## src/rtl/dmem_arbiter.sv

```systemverilog
// Two-master arbiter for the single-port data memory: burst-limited round-robin grant,
// address/data muxing and read-tag tracking. Define ARB_M0_PRIORITY_EN for m0-priority arbitration.
module dmem_arbiter #(
  parameter int DATAWIDTH  = 32,
  parameter int ADDRWIDTH  = 32,
  parameter int RD_LATENCY = 1,
  parameter int MAX_BURST  = 4
) (
  input  logic                 clk_i,
  input  logic                 rst_i,
  input  logic                 m0_req_i,
  input  logic                 m0_we_i,
  input  logic [ADDRWIDTH-1:0] m0_addr_i,
  input  logic [DATAWIDTH-1:0] m0_wdata_i,
  output logic                 m0_gnt_o,
  output logic                 m0_rvalid_o,
  output logic [DATAWIDTH-1:0] m0_rdata_o,
  input  logic                 m1_req_i,
  input  logic                 m1_we_i,
  input  logic [ADDRWIDTH-1:0] m1_addr_i,
  input  logic [DATAWIDTH-1:0] m1_wdata_i,
  output logic                 m1_gnt_o,
  output logic                 m1_rvalid_o,
  output logic [DATAWIDTH-1:0] m1_rdata_o,
  output logic                 mem_re_o,
  output logic                 mem_we_o,
  output logic [ADDRWIDTH-1:0] mem_addr_o,
  output logic [DATAWIDTH-1:0] mem_wdata_o,
  input  logic [DATAWIDTH-1:0] mem_rdata_i,
  output logic                 busy_o
);

  typedef enum logic [1:0] {IDLE, OWN0, OWN1} state_t;

  localparam logic [3:0] MAX_CNT = 4'(MAX_BURST);

  state_t         state_reg, state_next;
  logic           last_owner_reg, last_owner_next;  // 1 = m1 owned the most recent grant
  logic [3:0]     burst_cnt_reg, burst_cnt_next;
  logic [3:0]     cnt_inc;
  logic           raw_gnt0, raw_gnt1;

  logic [ADDRWIDTH-1:0] addr_hold_reg;
  logic [DATAWIDTH-1:0] wdata_hold_reg;
  logic [DATAWIDTH-1:0] rdata0_hold_reg, rdata1_hold_reg;
  logic [RD_LATENCY-1:0] tag_valid_reg, tag_valid_next;
  logic [RD_LATENCY-1:0] tag_id_reg, tag_id_next;

  logic                 gnt_any;
  logic                 sel_we;
  logic [ADDRWIDTH-1:0] sel_addr;
  logic [DATAWIDTH-1:0] sel_wdata;
  logic                 rsp_valid;

  assign cnt_inc = (burst_cnt_reg >= MAX_CNT) ? burst_cnt_reg : burst_cnt_reg + 4'd1;

  always_comb begin
    raw_gnt0        = 1'b0;
    raw_gnt1        = 1'b0;
    state_next      = IDLE;
    burst_cnt_next  = 4'd0;
    last_owner_next = last_owner_reg;
`ifdef ARB_M0_PRIORITY_EN
    // m0 wins ties; m1 only breaks in once m0 has used up its burst allowance.
    if (m0_req_i && m1_req_i) begin
      if (state_reg == OWN0 && burst_cnt_reg >= MAX_CNT) raw_gnt1 = 1'b1;
      else                                               raw_gnt0 = 1'b1;
    end else begin
      raw_gnt0 = m0_req_i;
      raw_gnt1 = m1_req_i;
    end
`else
    case (state_reg)
      OWN0: begin
        if (m0_req_i && (!m1_req_i || burst_cnt_reg < MAX_CNT)) raw_gnt0 = 1'b1;
        else if (m1_req_i)                                      raw_gnt1 = 1'b1;
      end
      OWN1: begin
        if (m1_req_i && (!m0_req_i || burst_cnt_reg < MAX_CNT)) raw_gnt1 = 1'b1;
        else if (m0_req_i)                                      raw_gnt0 = 1'b1;
      end
      default: begin
        if (m0_req_i && m1_req_i) begin
          raw_gnt0 = last_owner_reg;
          raw_gnt1 = ~last_owner_reg;
        end else begin
          raw_gnt0 = m0_req_i;
          raw_gnt1 = m1_req_i;
        end
      end
    endcase
`endif
    if (raw_gnt0) begin
      state_next      = OWN0;
      last_owner_next = 1'b0;
      burst_cnt_next  = (state_reg == OWN0) ? cnt_inc : 4'd1;
    end else if (raw_gnt1) begin
      state_next      = OWN1;
      last_owner_next = 1'b1;
`ifdef ARB_M0_PRIORITY_EN
      burst_cnt_next  = 4'd0;
`else
      burst_cnt_next  = (state_reg == OWN1) ? cnt_inc : 4'd1;
`endif
    end
  end

  always_ff @(posedge clk_i) begin
    if (!rst_i) begin
      state_reg      <= IDLE;
      last_owner_reg <= 1'b1;
      burst_cnt_reg  <= 4'd0;
      tag_valid_reg  <= '0;
      tag_id_reg     <= '0;
    end else begin
      state_reg      <= state_next;
      last_owner_reg <= last_owner_next;
      burst_cnt_reg  <= burst_cnt_next;
      tag_valid_reg  <= tag_valid_next;
      tag_id_reg     <= tag_id_next;
    end
  end

  // Grants are suppressed while reset is held so nothing issues to dmem.
  assign m0_gnt_o  = raw_gnt0 & rst_i;
  assign m1_gnt_o  = raw_gnt1 & rst_i;
  assign gnt_any   = m0_gnt_o | m1_gnt_o;
  assign sel_we    = m1_gnt_o ? m1_we_i    : m0_we_i;
  assign sel_addr  = m1_gnt_o ? m1_addr_i  : m0_addr_i;
  assign sel_wdata = m1_gnt_o ? m1_wdata_i : m0_wdata_i;

  assign mem_we_o    = gnt_any & sel_we;
  assign mem_re_o    = gnt_any & ~sel_we;
  assign mem_addr_o  = gnt_any ? sel_addr  : addr_hold_reg;
  assign mem_wdata_o = gnt_any ? sel_wdata : wdata_hold_reg;

  genvar gi;
  generate
    for (gi = 0; gi < RD_LATENCY; gi++) begin : g_tag
      if (gi == 0) begin : g_head
        assign tag_valid_next[gi] = mem_re_o;
        assign tag_id_next[gi]    = m1_gnt_o;
      end else begin : g_shift
        assign tag_valid_next[gi] = tag_valid_reg[gi-1];
        assign tag_id_next[gi]    = tag_id_reg[gi-1];
      end
    end
  endgenerate

  // A tag leaving the pipeline while reset is low belongs to a dropped read.
  assign rsp_valid   = tag_valid_reg[RD_LATENCY-1] & rst_i;
  assign m0_rvalid_o = rsp_valid & ~tag_id_reg[RD_LATENCY-1];
  assign m1_rvalid_o = rsp_valid &  tag_id_reg[RD_LATENCY-1];
  assign m0_rdata_o  = m0_rvalid_o ? mem_rdata_i : rdata0_hold_reg;
  assign m1_rdata_o  = m1_rvalid_o ? mem_rdata_i : rdata1_hold_reg;
  assign busy_o      = |tag_valid_reg;

  always_ff @(posedge clk_i) begin
    if (!rst_i) begin
      addr_hold_reg   <= '0;
      wdata_hold_reg  <= '0;
      rdata0_hold_reg <= '0;
      rdata1_hold_reg <= '0;
    end else begin
      if (gnt_any) begin
        addr_hold_reg  <= sel_addr;
        wdata_hold_reg <= sel_wdata;
      end
      if (m0_rvalid_o) rdata0_hold_reg <= mem_rdata_i;
      if (m1_rvalid_o) rdata1_hold_reg <= mem_rdata_i;
    end
  end

endmodule

```

## config.mk

```make
export PLATFORM = ihp-sg13g2
export DESIGN_NAME = dmem_arbiter
export DESIGN_NICKNAME = d
export VERILOG_FILES = /design/src/rtl/dmem_arbiter.sv
export SDC_FILE = /design/constraint.sdc
export NUM_CORES = 1
export LEC_CHECK = 0
export ABC_AREA = 1
export BUFFER_PORTS_ARGS = -buffer_cell sg13g2_buf_4
export CORE_ASPECT_RATIO = 0.8
export CORE_MARGIN = 18
export CORE_UTILIZATION = 55
export CTS_CLUSTER_SIZE = 5
export DETAILED_ROUTE_END_ITERATION = 8
export MAX_ROUTING_LAYER = Metal4
export PLACE_DENSITY_LB_ADDON = 0.2
export SYNTH_ARGS = -nofsm -noshare
export SYNTH_HDL_FRONTEND = slang
export SYNTH_SLANG_ARGS = --single-unit
```

## constraint.sdc

```tcl
create_clock -name clk_i -period 2.4 [get_ports clk_i]
set_input_delay 0.36 -clock clk_i [delete_from_list [all_inputs] [get_ports clk_i]]
set_output_delay 0.36 -clock clk_i [all_outputs]
set_load 0.02 [all_outputs]
```

==> flow_summary.yaml, run 1 <==
worst_setup_path:
  rrSetupSlack_ns: 0.87
  r2r_end: "addr_hold_reg[12]"
  reg2regPathDepth: 13
  critPathRequiredTime_ns: 2.04
  critPathKind: "reg -> out"
  cp-start-kind: "flop"
  end_kind: "output port"
  rr_startpoint: "burst_cnt_reg[2]"
  cp.arrival_ns: 1.85
  worst-path-max-fanout: 7
die:
  die_w_um: 215
  core_area_um2: 24900
  initial_utilization_pct: 56.4
  pin_count: 301
  chipHeight_um: 179
  tap_cells: 0
  die_area_um2: 38400
  num_rows: 37
pwr:
  swShare_pct: 21.2
  clock_power_share_pct: 37.7
  p_leak_uw: 0.438
  power.internal_uw: 5890
  p_seq_share_pct: 44.5
  peakVddDrop_v: 0.00809
  p_sw_uw: 1590
  p_comb_share_pct: 17.8
  power.density_nw_per_um2: 356
placed_design:
  portBuffers: 300
  hpwl_mm: 29.1
  dpl_cell_area_um2: 19500
  place_congestion: 0.746
grt:
  grt_max_degree: 17
  grt_pass1_wl_mm: 55.9
  grt_pass1_vias: 8354
  antenna_found_initial: 0
  gr-total-overflow: 0
  grt_usage_pct: 17.5
yosys:
  synth_area_leaders: "dfrbpq_1, nand2_1, nand3_1"
  syn_inst: 1047
  synthesis.area_um2: 14000
  synth_comb_area_leader: "simple AND/OR/NAND/NOR gates"
  synth.distinct_cells: 23
  synthMuxAreaShare_pct: 0
  ys_warn_count: 1
  synth_area_per_cell_um2: 13.4
  synth.yosys.seq_area_share_pct: 47.8
  synth_simple_gate_area_share_pct: 37.3
  synth_xor_area_share_pct: 0.103
  synth.top_cell.area_share_pct: 47.8
  synth-compound-area-share_pct: 5.73
  yosysTopAreaCell: "dfrbpq_1"
  ys_ff_latch: 137
flow_run:
  maxCapViolCount: 0
clock_tree:
  cts.sinks: 137
  cts_tree: "done"
  cts_buffers: 49
  clkLatencyLatePin_ns: 0.38
  cts-htree-levels: 5
  root_buffer: "buf_8"
  clkTransAtPathRegs_ns: 0.03
  clk_path_buf_depth: 3
  cts_hold_buf: 0
  ctsResizeCount: 0
  post-cts-setup-buffers: 0
final_layout:
  diodes: 0
  nFillCells: 940
  final_cell_area_um2: 21000
  syn_to_final_growth_pct: 49.8
  regArea_um2: 6710
  multi_input_area_um2: 6060
  drive_above_1_share_pct: 23.7
  nets: 1733
sta:
  worstMarginPinSlew_ns: 0.308
  setup_viol_count_final: 0
  fin_crit_sh_pct: 92.1
  finalHoldViolations: 0
  rsz0062_at_grt: "no"
  max_freq_ghz: 0.452
  relSlewSlack_pct: 87.7
  period_minus_slack_ns: 2.21
  drv_fanout: 1
  final_max_slew_viol_count: 0
  skew_ns: 0.0161
  setup-tns-final_ns: 0
min_path:
  hold_class: "in -> reg"
  holdPathEnd: "rdata0_hold_reg[7]"
  hold_depth: 3
  worstHoldStart: "mem_rdata_i[7]"
route:
  drc: 0
  wl_per_cell_um: 23.3
  dr_wl_metal3_mm: 15.5
  vias: 8133
  vias_per_cell: 5.17
  ant_nets: 0
  drt_iter0_markers: 375
  route.metal4.wl_mm: 1.51
  wl_mm: 36.7
  metal2Wirelength_mm: 19.7
  drt_first_pass_iters: 5
run_status:
  violations: "fanout limit"
  status: "finished with violations"
==> Yosys cell counts <==
library cell  instances
tiehi                 1
buf_8                 7
nand2_2               6
xor2_1                1
buf_1                44
nor2_1               33
nor3_1               22
nand3_1              91
inv_1               101
nand2b_1             65
inv_2                 3
buf_4                 6
nor2b_1              46
dfrbpq_1            137
a21oi_2               1
a21oi_1              87
nand2_1             359
nand3b_1             20
and2_1                1
nand4_1               1
nor2_2                1
buf_2                13
nor2b_2               1
==> worst max-delay path by stage <==
stage | from | endpoint | cells after the start
5_1_grt | burst_cnt_reg[2] | mem_addr_o[16] | 14
3_3_place_gp | m1_req_i | mem_wdata_o[30] | 13
2_1_floorplan | m0_req_i | mem_we_o | 9
4_1_cts | burst_cnt_reg[2] | mem_addr_o[12] | 14
6_report | burst_cnt_reg[2] | mem_wdata_o[27] | 14
3_5_place_dp | m1_req_i | mem_wdata_o[27] | 13
==> final cells by class <==
type	count	area share [%]
sequential	137	31.9
timing repair buffer	403	24.4
clock inverter	9	0.233
clock buffer	49	7.15
tie	137	4.73
multi-input combinational	735	28.8
inverter	104	2.72
==> per-stage QoR <==
stage	worst slack, ns	hold slack (ns)	power (µW)	std cells	utilization [%]
after floorplan	0.875	0.266	4050	1183	-
after global placement	0.381	0.274	4630	1516	78.1
after detailed placement	0.302	0.282	4660	1516	78.1
after CTS	0.0432	0.178	7480	1574	84.4
after global routing	0.0269	0.159	7720	1574	84.4
final	0.190	0.191	7480	1574	84.4
==> placed cells by master (no fill, tap or decap) <==
cell,instances
a21oi_2,1
buf_8,34
and2_1,1
nor2b_1,46
buf_4,300
nand2_1,358
nand2_2,7
nor2b_2,1
buf_1,92
a21oi_1,87
nand4_1,1
inv_1,110
nor2_1,33
nor2_2,1
inv_2,3
nand3b_1,20
nand3_1,91
xor2_1,1
dfrbpq_1,137
tiehi,137
nand2b_1,65
buf_16,16
nor3_1,22
buf_2,10
==> power groups by stage <==
stage / Clock [µW] / Combinational [µW] / Sequential, µW
after global routing: 2940 / 1450 / 3330
after CTS: 2830 / 1330 / 3320
after global placement: 0 / 1290 / 3340
after floorplan: 0 / 710 / 3340
final: 2820 / 1330 / 3320
after detailed placement: 0 / 1310 / 3350
==> layer usage <==
layer,track usage [%],share of wire (%),up-vias
Metal1,-,-,4261
Metal4,0.292,4.1,0
Metal2,32.6,54,3631
Metal3,19.2,42,241
Metal5,-,0,-
==> critical path, stage by stage (launching register included) <==
cell and delay, ns:
dfrbpq_1 0.19, inv_2 0.04, nand2_2 0.04, nand2_1 0.07, nand2_2 0.09, nand3_1 0.13, nand2_2 0.09, buf_2 0.15
buf_1 0.14, buf_2 0.13, nand3_1 0.10, nand2_1 0.07, nand2_1 0.07, inv_1 0.06, buf_4 0.11
==> kinds of logic (layout without fill, tap and decap cells) <==
group,Yosys count,count (layout)
other,1,137
DFF,137,137
xor gates and xnor gates,1,1
AOI/OAI and AO/OA,88,88
buffers and inverters,174,565
and+or+nand+nor,646,646
Power figures use the tool's default switching activity.
==> run 2: changes to the inputs <==
--- a/config.mk
+++ b/config.mk
@@ -9,7 +9,7 @@
 export BUFFER_PORTS_ARGS = -buffer_cell sg13g2_buf_4
 export CORE_ASPECT_RATIO = 0.8
 export CORE_MARGIN = 18
-export CORE_UTILIZATION = 55
+export CORE_UTILIZATION = 36
 export CTS_CLUSTER_SIZE = 5
 export DETAILED_ROUTE_END_ITERATION = 8
 export MAX_ROUTING_LAYER = Metal4
==> flow_summary.yaml, run 2 (synthesis results as in run 1) <==
run_status:
  status: "finished with violations"
  violations: "fanout limit"
worst_setup_path:
  cp.arrival_ns: 1.83
  cp-start-kind: "flop"
  slowest_delay_ns: 0.18
  critPathKind: "reg -> out"
  end_kind: "output port"
  path_common_cell: "nand2_2"
  critPathRequiredTime_ns: 2.04
  slowest_stage: "dfrbpq_1"
  worst-path-max-fanout: 8
  crit_path_cell_trace: "inv_2 -> nand2_2 -> nor2b_2 -> nand2_2 -> nand3_1 -> nand2_2 -> buf_2 -> buf_1 -> buf_1 -> nand3b_1 -> nand2_1 -> nor2_1 -> buf_4"
sta:
  setup_viol_count_final: 0
  finalHoldViolations: 0
  drv_fanout: 1
  setup-tns-final_ns: 0
  relSlewSlack_pct: 91.0
  skew_ns: 0.0164
  max_freq_ghz: 0.457
  final_max_slew_viol_count: 0
  rsz0062_at_grt: "no"
  setup_slack_ns: 0.210
  worstMarginPinSlew_ns: 0.225
  fin_crit_sh_pct: 91.3
  period_minus_slack_ns: 2.19
die:
  die_w_um: 257
  chipHeight_um: 213
  tap_cells: 0
  initial_utilization_pct: 36.6
  num_rows: 46
  pin_count: 301
  core_area_um2: 38300
  die_area_um2: 54600
final_layout:
  syn_to_final_growth_pct: 50.1
  nets: 1737
  layout_commonest_cell: "nand2_1"
  instances_no_fill: 1578
  regArea_um2: 6710
  layout_common_cells: "nand2_1, buf_4, dfrbpq_1, tiehi, inv_1"
  multi_input_area_um2: 6070
  final_cell_area_um2: 21100
  drive_above_1_share_pct: 23.7
  diodes: 0
  nFillCells: 2213
clock_tree:
  clkLatencyLatePin_ns: 0.38
  cts_hold_buf: 0
  cts_tree: "done"
  cts_buffers: 49
  clk_path_buf_depth: 3
  root_buffer: "buf_8"
  cts-htree-levels: 5
  cts.sinks: 137
  clkTransAtPathRegs_ns: 0.03
placed_design:
  post-place-ws_ns: 0.251
  portBuffers: 300
  hpwl_mm: 29.8
  placed_cells: 1518
  dpl_cell_area_um2: 19500
  place_congestion: 0.737
pwr:
  power.internal_uw: 5890
  p_comb_share_pct: 17.7
  peakVddDrop_v: 0.0251
  p_sw_uw: 1560
  clock_power_share_pct: 37.7
  p_seq_share_pct: 44.5
  power.density_nw_per_um2: 354
  p_leak_uw: 1.22
  swShare_pct: 20.9
grt:
  grt_pass1_wl_mm: 54.4
  grt_usage_pct: 11.9
  gr-total-overflow: 0
  grt_max_degree: 17
  grt_pass1_vias: 8157
  antenna_found_initial: 0
route:
  ant_nets: 0
  drt_iter0_markers: 267
  wl_mm: 36.0
  vias_per_cell: 4.84
  drc: 0
  wl_per_cell_um: 22.8
  drt_first_pass_iters: 6
  vias: 7640
min_path:
  hold_class: "in -> reg"
flow_run:
  maxCapViolCount: 0
## run 2: cell count changes in the layout (fill, tap and decap cells not counted), sizes merged
| cell | previous run | this run |
|---|---|---|
| buf | 452 | 456 |
## run 2: critical path: cells and delay by family (launching register included)
family | cells | cell delay [ns]
AND/OR/NAND/NOR | 8 | 0.71
buffers and inverters | 5 | 0.60
flip-flops | 1 | 0.18
## run 2: stage by stage
stage / hold WS [ns] / power (µW) / utilization, %
6_report: 0.188 / 7460 / 55.0
5_1_grt: 0.132 / 7760 / 55.0
4_1_cts: 0.144 / 7520 / 54.9
3_5_place_dp: 0.278 / 4670 / 50.9
3_3_place_gp: 0.276 / 4660 / 50.8
2_1_floorplan: 0.266 / 4050 / -
## run 2: layout make-up
type | instances | area share, %
sequential | 137 | 31.8
multi-input combinational | 735 | 28.8
timing repair buffer | 407 | 24.6
clock buffer | 49 | 7.14
tie | 137 | 4.72
inverter | 104 | 2.71
clock inverter | 9 | 0.232
## run 2: metal layers
layer	wire length [µm]	global-route usage [%]	part of all wire, %
Metal2	19500	20.5	54
Metal3	16200	14.5	45
Metal4	257	0	0.71
Metal5	0	-	0
## run 2: power by group through the flow
stage | sequential (µW) | combinational [µW] | clock [µW]
6_report | 3320 | 1320 | 2810
2_1_floorplan | 3340 | 710 | 0
3_5_place_dp | 3350 | 1330 | 0
3_3_place_gp | 3340 | 1320 | 0
4_1_cts | 3320 | 1330 | 2860
5_1_grt | 3330 | 1450 | 2980
## run 2: what timing repair did
action / CTS / global route
gates resized for setup: 0 / 5
setup endpoints to repair: 0 / 25
setup buffers: 0 / 2
endpoints found under the hold margin: 0 / 0
## run 2: final timing paths
check | to | cells past startpoint | slack [ns] | startpoint
setup / recovery | mem_addr_o[31] | 13 | 0.21 | state_reg[1]
hold reg to reg | burst_cnt_reg[3] | 2 | 0.28 | burst_cnt_reg[3]
setup reg to reg | busy_o | 13 | 0.89 | state_reg[1]
hold / removal | rdata0_hold_reg[30] | 3 | 0.19 | mem_rdata_i[30]
